File: src/rtl/wb_stage.sv
// wb_stage: writeback stage of the five-stage pipeline.
// A single-entry WB register captures one retiring instruction per cycle,
// resolves load extraction/extension at capture time, then drives the
// register-file write port and the commit/trace interface. Commit back-pressure
// stalls the entry; a drain and a refill may happen at the same edge.
module wb_stage #(
  parameter int XLEN = 64
) (
  input  logic            clk,
  input  logic            reset,
  input  logic            in_valid,
  output logic            in_ready,
  input  logic            in_wen,
  input  logic [4:0]      in_wa,
  input  logic            in_is_load,
  input  logic [2:0]      in_funct3,
  input  logic [2:0]      in_addr_low,
  input  logic [XLEN-1:0] in_alu_result,
  input  logic [XLEN-1:0] in_mem_rdata,
  input  logic [XLEN-1:0] in_pc,
  input  logic            commit_ready,
  output logic            wen,
  output logic [4:0]      wa,
  output logic [XLEN-1:0] wd,
  output logic            commit_valid,
  output logic [XLEN-1:0] commit_pc,
  output logic [XLEN-1:0] retire_count
);

  logic            wb_valid_reg;
  logic            wen_q_reg;
  logic [4:0]      wa_q_reg;
  logic [XLEN-1:0] wd_q_reg;
  logic [XLEN-1:0] pc_q_reg;
  logic [XLEN-1:0] retire_count_reg;

  logic            fire;
  logic            accept;
  logic [XLEN-1:0] shifted;
  logic [XLEN-1:0] wd_next;

  // The entry retires when the commit consumer takes it; a new one may enter
  // when the register is empty or being drained this cycle.
  assign fire     = wb_valid_reg & commit_ready;
  assign in_ready = ~reset & (~wb_valid_reg | commit_ready);
  assign accept   = in_valid & in_ready;

  // Right-shift the memory word by whole bytes; lanes that would come from
  // beyond byte 7 read as zero.
  genvar gi;
  generate
    for (gi = 0; gi < 8; gi++) begin : g_lane
      logic [3:0] src;
      assign src = 4'(gi) + {1'b0, in_addr_low};
      assign shifted[gi*8 +: 8] = src[3] ? 8'h00 : in_mem_rdata[{src[2:0], 3'b000} +: 8];
    end
  endgenerate

  // Select ALU result or size/sign-extended load data for the capture.
  always_comb begin
    wd_next = in_alu_result;
    if (in_is_load) begin
      case (in_funct3)
        3'b000:  wd_next = {{(XLEN-8){shifted[7]}},   shifted[7:0]};
        3'b001:  wd_next = {{(XLEN-16){shifted[15]}}, shifted[15:0]};
        3'b010:  wd_next = {{(XLEN-32){shifted[31]}}, shifted[31:0]};
        3'b011:  wd_next = shifted;
        3'b100:  wd_next = {{(XLEN-8){1'b0}},  shifted[7:0]};
        3'b101:  wd_next = {{(XLEN-16){1'b0}}, shifted[15:0]};
        3'b110:  wd_next = {{(XLEN-32){1'b0}}, shifted[31:0]};
        default: wd_next = '0;
      endcase
    end
  end

  // WB entry register and retire counter; accept wins over drain so a
  // simultaneous fire+accept keeps the entry valid with the new payload.
  always_ff @(posedge clk) begin
    if (reset) begin
      wb_valid_reg     <= 1'b0;
      wen_q_reg        <= 1'b0;
      wa_q_reg         <= '0;
      wd_q_reg         <= '0;
      pc_q_reg         <= '0;
      retire_count_reg <= '0;
    end else begin
      if (accept) begin
        wb_valid_reg <= 1'b1;
        wen_q_reg    <= in_wen & (in_wa != 5'd0);
        wa_q_reg     <= in_wa;
        wd_q_reg     <= wd_next;
        pc_q_reg     <= in_pc;
      end else if (fire) begin
        wb_valid_reg <= 1'b0;
      end
      if (fire) begin
        retire_count_reg <= retire_count_reg + 1'b1;
      end
    end
  end

  // A write is issued only in the cycle the entry retires, never during reset.
  assign wen          = fire & wen_q_reg & ~reset;
  assign wa           = wa_q_reg;
  assign wd           = wd_q_reg;
  assign commit_valid = wb_valid_reg;
  assign commit_pc    = pc_q_reg;
  assign retire_count = retire_count_reg;

endmodule
File: config.mk
export PLATFORM = asap7
export DESIGN_NAME = wb_stage
export DESIGN_NICKNAME = d
export VERILOG_FILES = /design/src/rtl/wb_stage.sv
export SDC_FILE = /design/constraint.sdc
export NUM_CORES = 1
export LEC_CHECK = 0
export ABC_AREA = 0
export BUFFER_PORTS_ARGS = -buffer_cell BUFx2_ASAP7_75t_R
export CAP_MARGIN = 25
export CORE_MARGIN = 2.5
export CORE_UTILIZATION = 26
export CORNER = BC
export CTS_CLUSTER_DIAMETER = 40
export CTS_CLUSTER_SIZE = 12
export DETAILED_ROUTE_END_ITERATION = 7
export REMOVE_ABC_BUFFERS = 1
export SLEW_MARGIN = 20
export SYNTH_ARGS = -nofsm -noshare
export SYNTH_HDL_FRONTEND = slang
export SYNTH_SLANG_ARGS = --single-unit
File: constraint.sdc
# times in ps, capacitances in fF
create_clock -name clk -period 580 [get_ports clk]
set_input_delay 116 -clock clk [delete_from_list [all_inputs] [get_ports clk]]
set_output_delay 116 -clock clk [all_outputs]
set_load 0.5 [all_outputs]
* After elaboration in Yosys (flattened, before gate mapping)
Cells that the tools add are included.
Word-level totals: output and inout port bits 200, RAM bits 0, memories 0, register bits 199, bits in latches 0, input port bits 209, memory bits (read-only) 0, logic and storage cells 51
Operators by class: mux-type cells 11, eq/ne operators 6, div/mod/pow operators 0, multiply operators 0, bitwise logic cells 9, order comparisons 0, reduce and logical (&&, ||, !) cells 3, add/subtract/negate cells 8, shift-type cells 8
Operators by type and width (count):
- variable part select 64 x 7 -> 8 bit | 8
- case mux 64 bit (7 select lines) | 1
- adder 64 x 1 -> 64 bit, second input constant | 1
- 2-to-1 mux 64 bit | 1
- 2-to-1 mux 8 bit | 7
- adder 3 x 3 -> 4 bit, first input constant | 4
- == test 3 bit, second input constant | 3
- adder 2 x 3 -> 4 bit, first input constant | 2
- bitwise AND 1 bit | 6
- == test 3 x 2 -> 1 bit, second input constant | 2
- nonzero test 5 bit | 1
- adder 1 x 3 -> 4 bit, first input constant | 1
- == test 3 x 1 -> 1 bit, second input constant | 1
- logical NOT 3 bit | 1
- 2-to-1 mux 1 bit | 2
- inverter 1 bit | 2
- nonzero test 2 bit | 1
- OR 1 bit | 1

* Longest topological paths before layout
Gate-level depths: netlist of run 1.
depth after elaboration 5, mapped depth 11

* Least setup slack after synthesis of run 1
Ideal clock, no wire load.
kind input -> register, from input port in_addr_low[1], to register wd_q_reg[57], in the netlist wd[57], data required time 564.6 ps, slack 236.9 ps, setup time 15.4 ps, data arrival time 327.7 ps, stages 11, cell sequence BUFx3 INVx1 AO21x1 AOI221x1 OA31x2 BUFx6f OA211x2 BUFx3 BUFx4f NAND2x1 AO32x1
On the way: longest elaborated chain between the ends 5, elaborated cells between the ends (all ways) 12
RTL lines:
- from (decl) | line 17 | input logic [2:0] in_addr_low,
- adder 3 x 3 -> 4 bit (tied with other cells) | line 54 | assign src = 4'(gi) + {1'b0, in_addr_low};
- variable part select 64 x 7 -> 8 bit | line 55 | assign shifted[gi*8 +: 8] = src[3] ? 8'h00 : in_mem_rdata[{src[2:0], 3'b000} +: 8];
- 2-to-1 mux 8 bit | line 55
- case mux 64 bit (7 select lines) * | line 63 | case (in_funct3)
- 2-to-1 mux 64 bit * | line 62 | if (in_is_load) begin
- to (signal assigned) | line 91 | wd_q_reg <= wd_next;
- to (decl) | line 33 | logic [XLEN-1:0] wd_q_reg;
Mark *: on every way between the ends. The rest lies on a longest branch, timed or not. A chain may end at the register's enable or synchronous reset.

* Worst setup path in the final report of run 1
from input port in_addr_low[1], to register wd_q_reg[59], in the netlist wd[59]
The elaborated chain is that of the path after synthesis.

==> results, run 1 <==
- The flow ran to the end, and the final reports show no timing, DRC or antenna violations.
- The die covers 927.4 um2.
- The shortest clock period the worst path allows after layout is approximately 400 ps.
- In the synthesized netlist the async set-or-reset flop fraction comes to 0.
- The critical path class is in2reg.
- IR analysis of the VDD net gives a maximum drop of 3019 uV.
- For the pin with the worst max-slew slack, the measured transition is 203.0 ps.
- The number of distinct library cells after synthesis is 32.
- The total chip power is 1.420 mW.
- The number of max-slew violations in the final report came to 0.
- The number of gates resized after CTS was 0.
- The HPWL after detailed placement is 4888 um.
- In the final timing run, aggregate negative setup slack is 0 ps.
- The tightest min-delay check is of the reg2reg type.
- The final-report setup violation count is 0.
- In this run the tightest slew margin relative to its limit is 0.3658.
- In the synthesized netlist the dominant register cell turns out to be DFFHQNx1.
- The share of the core filled with cells in the final layout is 0.3243.
- Counting along the longest clock path gives a buffer depth of 2.
- The static power due to leakage is roughly 130 nW.
- After filler insertion, the fill cell instance count of the layout stands at 3020.
- The repair_antennas step left the layout with diodes totalling 0.
- The first global-routing pass estimated about 8600 um of wire.
- The die is 30.45 um wide.
- The first-pass iteration count of the detailed router is 4.
- The deepest level of the CTS H-tree is 4.
- The effective utilization at floorplan is 0.2643.
- Counting every instance in the synthesized netlist gives 1460.
- The total power density per cell area is 6872 nW/um2.
- STA puts the critical path data arrival time at 461 ps.
- After detailed routing, the average wire length per cell comes to between 3 and 4 um.
- In this run the mean area of a mapped cell was 0.1154 um2.
- Max-cap violations in this run came to 0.
- During I/O placement, the number of pins put on the boundary was roughly 410.
- Counting tap cells, the placed design contains a total of 2000 instances.
- The number of buffers added on ports is approximately 400.
- The signed area change from the synthesized netlist to the final layout is 22.69%.
- Entering global routing, the biggest net connects 128 pins.
- After clock tree synthesis, the setup repair step added 0 buffers.
- The top achievable clock speed is between 2000 and 3000 MHz.
- The remaining global-route overflow is 0.
- OpenSTA, run right after detailed placement, puts the worst setup slack at approximately 120 ps.
- After detailed routing, the number of remaining DRC violations is 0.
- The total area inside the core boundary comes to around 640 um2.
- After synthesis the netlist holds a flip-flop and latch count of 199.
- Counting the buffers created by CTS gives 17.
- The filler-free cell count of the finished design is just over 2000.
- The number of hold-slack violations in the final timing report is 0.
- The insertion delay to the later sink of the worst-skew pair is 77 ps.
- TritonCTS built the clock tree.
- The share of the Yosys chip area taken by registers is 0.3445.
- Setup repair after global routing left no endpoint under its margin.
- The share of the cycle needed by the critical path after routing is 0.6828.
- The startpoint kind of the worst setup timing path is an input pin.
- For this design, the sink count on the clock tree is 199.
- After clock tree synthesis, the clock-pin slew on the worst setup and hold paths is 13 ps.
- The first routing iteration left 376 violations.
- The via density per instance is 7.320.
- The standard-cell row count is 93.
- Buffers inserted to repair hold after CTS numbered 0.
- The worst setup path is captured at a flop.
- The fraction of layout cells with a size suffix above 1 is 0.3959.
- The root buffer cell is BUFx8.
- For this block, the routed nets add up to 6164 um of wire.
- The largest fanout of any net on the critical path is 118.
- The number of global-route vias before repair was between 10000 and 15000.
- The post-synthesis instance area is between 150 and 200 um2.
- For this run, the number of Yosys warnings is 1.
- Once routing completed, OpenROAD measured the worst setup slack at 184.0 ps.
- Across the routed clock network, the largest skew measured is 18.96 ps.
- The required time at the endpoint of the critical path is 645 ps.
- The number of nets in the final layout is 1997.
- The die boundary height is ~30 um.
- Once detail routing completed, the nets flagged for antenna violations numbered 0.
- At the end of routability-driven placement, the weighted congestion stood at 0.5925.
- The routed layout has about 15000 vias.
- The overall routing resource usage is 0.07697.
==> cell usage after synthesis (5+ instances only) <==
cell type  count  area (um2)
XNOR2x1        9       1.575
OA211x2       58       6.765
XNOR2x2       35       5.613
NOR2x1        26       2.274
OAI21x1       63       7.348
AO221x1       15       2.187
INVx1        255       11.15
AND2x2        68       5.949
OAI22x1        5      0.7290
AO32x1        45       5.249
AND3x1        96       8.398
OR3x1         66       5.774
NAND2x1       87       7.611
OR4x1         47       4.797
AOI21x1        9       1.050
DFFHQNx1     199       58.03
OR5x1         19       2.216
OR2x2         51       4.461
AO21x1       138       12.07
OA21x2        39       3.980
BUFx2        103       7.509
==> per-layer routing <==
metal / vias up / GRT usage / wire length (um)
M7: - / 0 / 0
M6: 0 / 0 / 0
M5: 2 / 0.03523 / 449
M4: 265 / 0.05220 / 944
M3: 1163 / 0.1421 / 2690
M2: 7887 / 0.1506 / 2080
M1: 5571 / - / -
==> report_power, final <==
part	switching (mW)	internal, mW	total [mW]	leakage, nW
Sequential	0.00899	0.554	0.563	32.4
Combinational	0.142	0.138	0.280	90.4
Clock	0.253	0.324	0.577	7.17
==> placed cells by master (no fill, tap or decap), drive strengths merged, types with 9 or more instances in the layout <==
cell,count
AND3,96
INV,264
OR3,66
OR5,19
DFFHQN,199
BUF,439
AND2,71
OAI21,63
OR2,51
NAND2,87
AO221,15
AOI21,9
OA211,58
OR4,47
XNOR2,44
NOR2,26
AO21,138
OA21,39
AO32,45
==> layout make-up <==
class                           instances  area (um2)  area share
Clock buffer                           19       5.817     0.02815
Sequential cell                       199       58.03      0.2808
Multi-Input combinational cell        895       90.94      0.4400
Timing Repair Buffer                  420       31.55      0.1527
Inverter                              255       11.17     0.05404
Clock inverter                         13       2.362     0.01143
Tap cell                              233       6.794     0.03288
==> cells by family (layout without fill, tap and decap cells) <==
group | Yosys count | after routing | synth area share
compound gates | 387 | 387 | 0.2474
xor+xnor | 44 | 44 | 0.04267
buf+inv | 366 | 707 | 0.1160
flops | 199 | 199 | 0.3445
simple gates | 464 | 464 | 0.2495
==> final timing paths <==
check | startpoint | endpoint | slack [ps] | cells after the start
worst max-delay path | in_addr_low[1] | wd[59] | 184 | 8
worst min-delay path | wd[40] | wd[40] | 36 | 1
worst max register to register | retire_count[2] | retire_count[60] | 263 | 7
worst min register to register | wd[40] | wd[40] | 36 | 1
==> metrics by stage <==
stage | area (um2) | hold slack (ps)
after global placement | 197.8 | 35.50
after global routing | 206.7 | 37.17
final | 206.7 | 35.96
after CTS | 206.0 | 36.00
after floorplan | 160.1 | 34.41
after detailed placement | 197.8 | 35.42
==> worst max-delay path, stage by stage <==
cell and delay, ps:
BUFx2 22, BUFx6f 43, OR2x2 47, AND2x2 20
OR4x1 26, OA211x2 73, NAND2x1 33, AO32x1 22
(Power assumes the default switching activity.)
==> inputs of run 2 (changes only) <==
clock period = 408 ps   (was 580 ps; I/O delays follow)
==> run 2 against run 1 <==
  * Critical path type unchanged
  * Via count about the same
  * Setup slack got worse by 75 ps
  * Sequential cell count is the same
  * Die area did not move
  * Hold slack worse by 6.8 ps
  * Cell count up 0.59%
  * Largest cell class unchanged
  * Non-clock buffer count increased by 12
  * Cell area rose by 0.54%
  * Count of clock-buffer cells in the layout did not move
  * Largest power group unchanged
  * First-iteration DRC count decreased by 9.6%
  * Sequential share of layout area fell by 0.15 points
  * Global-route usage barely moved
==> results, run 2 (synthesis gave the netlist of run 1 again) <==
- The startpoint kind of the worst setup timing path is an input pin.
- The length of routed wiring on M2 was 2125 um (+2.2%).
- The remaining antenna violation count after routing is 0 (unchanged).
- The placer's final routability congestion estimate is 0.5811 (-1.9%).
- The length of routed M3 wiring is 2628 um (-2.3%).
- Timing would allow up to 3340 MHz.
- The number of nets in the final layout was 2009 (+0.60%).
- The largest net degree at the start of global routing is 113 (-12%).
- The cell sitting at the root of the clock tree is a BUFx8.
- The fraction of layout cells with a size suffix above 1 is 0.3999 (+0.003999).
- The HPWL after detailed placement is 4934 um (+0.96%).
- The data arrival time of the critical path is 349 ps (-112 ps).
- The largest fanout of any net on the critical path is 18 (-85%).
- The remaining global-route overflow is 0 (unchanged).
- The max capacitance violation total is 0 (unchanged).
- The critical path class is in2reg.
- The placeable core area is 637.3 um2 (unchanged).
- The M4 wire length is 919 um (-2.6%).
- The number of hold-slack violations in the final timing report came to 0 (unchanged).
- The clock input transition at the sequential cells of the worst setup and hold paths is 14 ps (about the same).
- The required time at the endpoint of the critical path was 457 ps (-188 ps).
- The count of hold-fix buffers inserted at cts is 0 (unchanged).
- The final-report setup violation count came to 0 (unchanged).
- The total clock buffers created by CTS is 17 (unchanged).
- The detailed-route DRC error count is 0 (unchanged).
- The clock tree from TritonCTS is built.
- The flow ran to the end, and the final reports show no timing, DRC or antenna violations.
- The overall routing resource usage is 0.07699 (about the same).
- Setup repair after global routing left no endpoint under its margin.
- The register-to-register setup slack is 114 ps (-149 ps).
- Leaving out fill and tap cells, the most frequent cell in the layout is BUFx2.
- The endpoint kind of the worst setup timing path is a flop.
- The top-level I/O count is 409 (unchanged).
- The die boundary width is 30.45 um (unchanged).
- The worst path needs 299.4 ps of the cycle, external delays included.
- The insertion delay to the later sink of the worst-skew pair is 65 ps (-12 ps).
- The worst-case clock buffer depth was 2 (unchanged).
- The total chip power is 1.999 mW (+41%).
- The final-layout fill cell count was 3033 (+0.43%).
- The signed area change from the synthesized netlist to the final layout is 23.35%.
- The maximum clock skew at final layout was 7.926 ps (-11.03 ps).
- The per-cell routed wire length is 2.999 um (-1.1%).
- The die boundary height is 30.45 um (unchanged).
- The maximum vdd ir drop is 4195 uV (+39%).
- The post-detailed-routing wire length is 6135 um (-0.47%).
- The number of max-slew violations in the final report came to 0 (unchanged).
- The worst slew margin relative to its limit is 0.3865 (+0.02073).
- The static power due to leakage came to 130.5 nW (+0.35%).
- The first-pass iteration count of the detailed router is 4 (unchanged).
- Of the available clock period, the critical path in the final layout requires 0.7339.
- Leaving out fill and tap cells, the most frequent cells in the layout are BUFx2, INVx1, DFFHQNx1.
- The post-place instance area is 199.2 um2 (+0.71%).
- The summed negative setup slack over all endpoints came to 0 ps (unchanged).
- The via density per instance is 7.275 (-0.61%).
- The effective utilization at floorplan is 0.2643 (unchanged).
- The violation count after the first detailed-routing iteration was 340 (-9.6%).
- The number of antenna repair diodes came to 0 (unchanged).
- The deepest level of the CTS H-tree is 4 (unchanged).
- The share of the core filled with cells in the final layout is 0.3260 (+0.001761).
- The die footprint is 927.4 um2 (unchanged).
- The first-pass GRT wire length is 8642 um (+0.21%).
- The standard-cell row count is 93 (unchanged).
- The number of buffers added on ports came to 408 (unchanged).
- The finished layout cell area was 207.8 um2 (+0.54%).
- The number of global-route vias before repair came to 13210 (+0.37%).
- The clock sink count was 199 (unchanged).
- The post-CTS setup buffer count came to 0 (unchanged).
- The actual slew at the worst max-slew pin came to 196.3 ps (-6.633 ps).
- The path class of the lowest-slack min-delay path is in2reg.
- The number of gates given a new drive strength after cts was 0 (unchanged).
- The total power density per cell area is 9622 nW/um2 (+40%).
- The via total after detailed routing is 14880 (-0.027%).
## run 2: power by group
group	internal, mW	switching, mW	total [mW]
clock network	0.444	0.363	0.806
registers	0.788	0.0129	0.801
logic	0.192	0.200	0.392
## run 2: final timing paths
kind	startpoint	endpoint	cells after the start
setup / recovery	in_addr_low[1]	wd[57]	9
hold / removal	in_pc[29]	commit_pc[29]	2
setup reg to reg	retire_count[2]	retire_count[42]	8
hold reg to reg	wd[46]	wd[46]	1
## run 2: critical path, stage by stage
cell	delay [ps]
BUFx2	30
AND2x2	29
XNOR2x2	35
OR3x1	25
AO221x1	22
OA211x2	43
BUFx6f	24
NAND2x1	18
AO32x1	20
## run 2: cell type report
class	count	area (um2)	share of cell area
clock buffers	19	5.861	0.02821
clock inverters	13	2.683	0.01291
inverters	255	11.17	0.05375
multi-input cells	895	90.94	0.4377
flip-flops and latches	199	58.03	0.2793
well taps	233	6.794	0.03270
repair buffers	432	32.31	0.1555
## run 2: per-stage QoR
stage,instances,setup slack [ps],hold WS (ps)
after global routing,2046,108.1,23.85
after CTS,2046,116.9,23.43
after floorplan,1349,-14.86,34.41
final,2046,108.6,29.16
after detailed placement,2014,60.51,35.23
after global placement,2014,61.92,35.22
## run 2: metal layers
metal | share of wire | vias up | global-route usage
M5 | 0.075 | 2 | 0.03591
M7 | 0 | - | 0
M2 | 0.35 | 7907 | 0.1533
M6 | 0 | 0 | 0
M3 | 0.43 | 1100 | 0.1388
M4 | 0.15 | 284 | 0.05286
M1 | - | 5591 | -
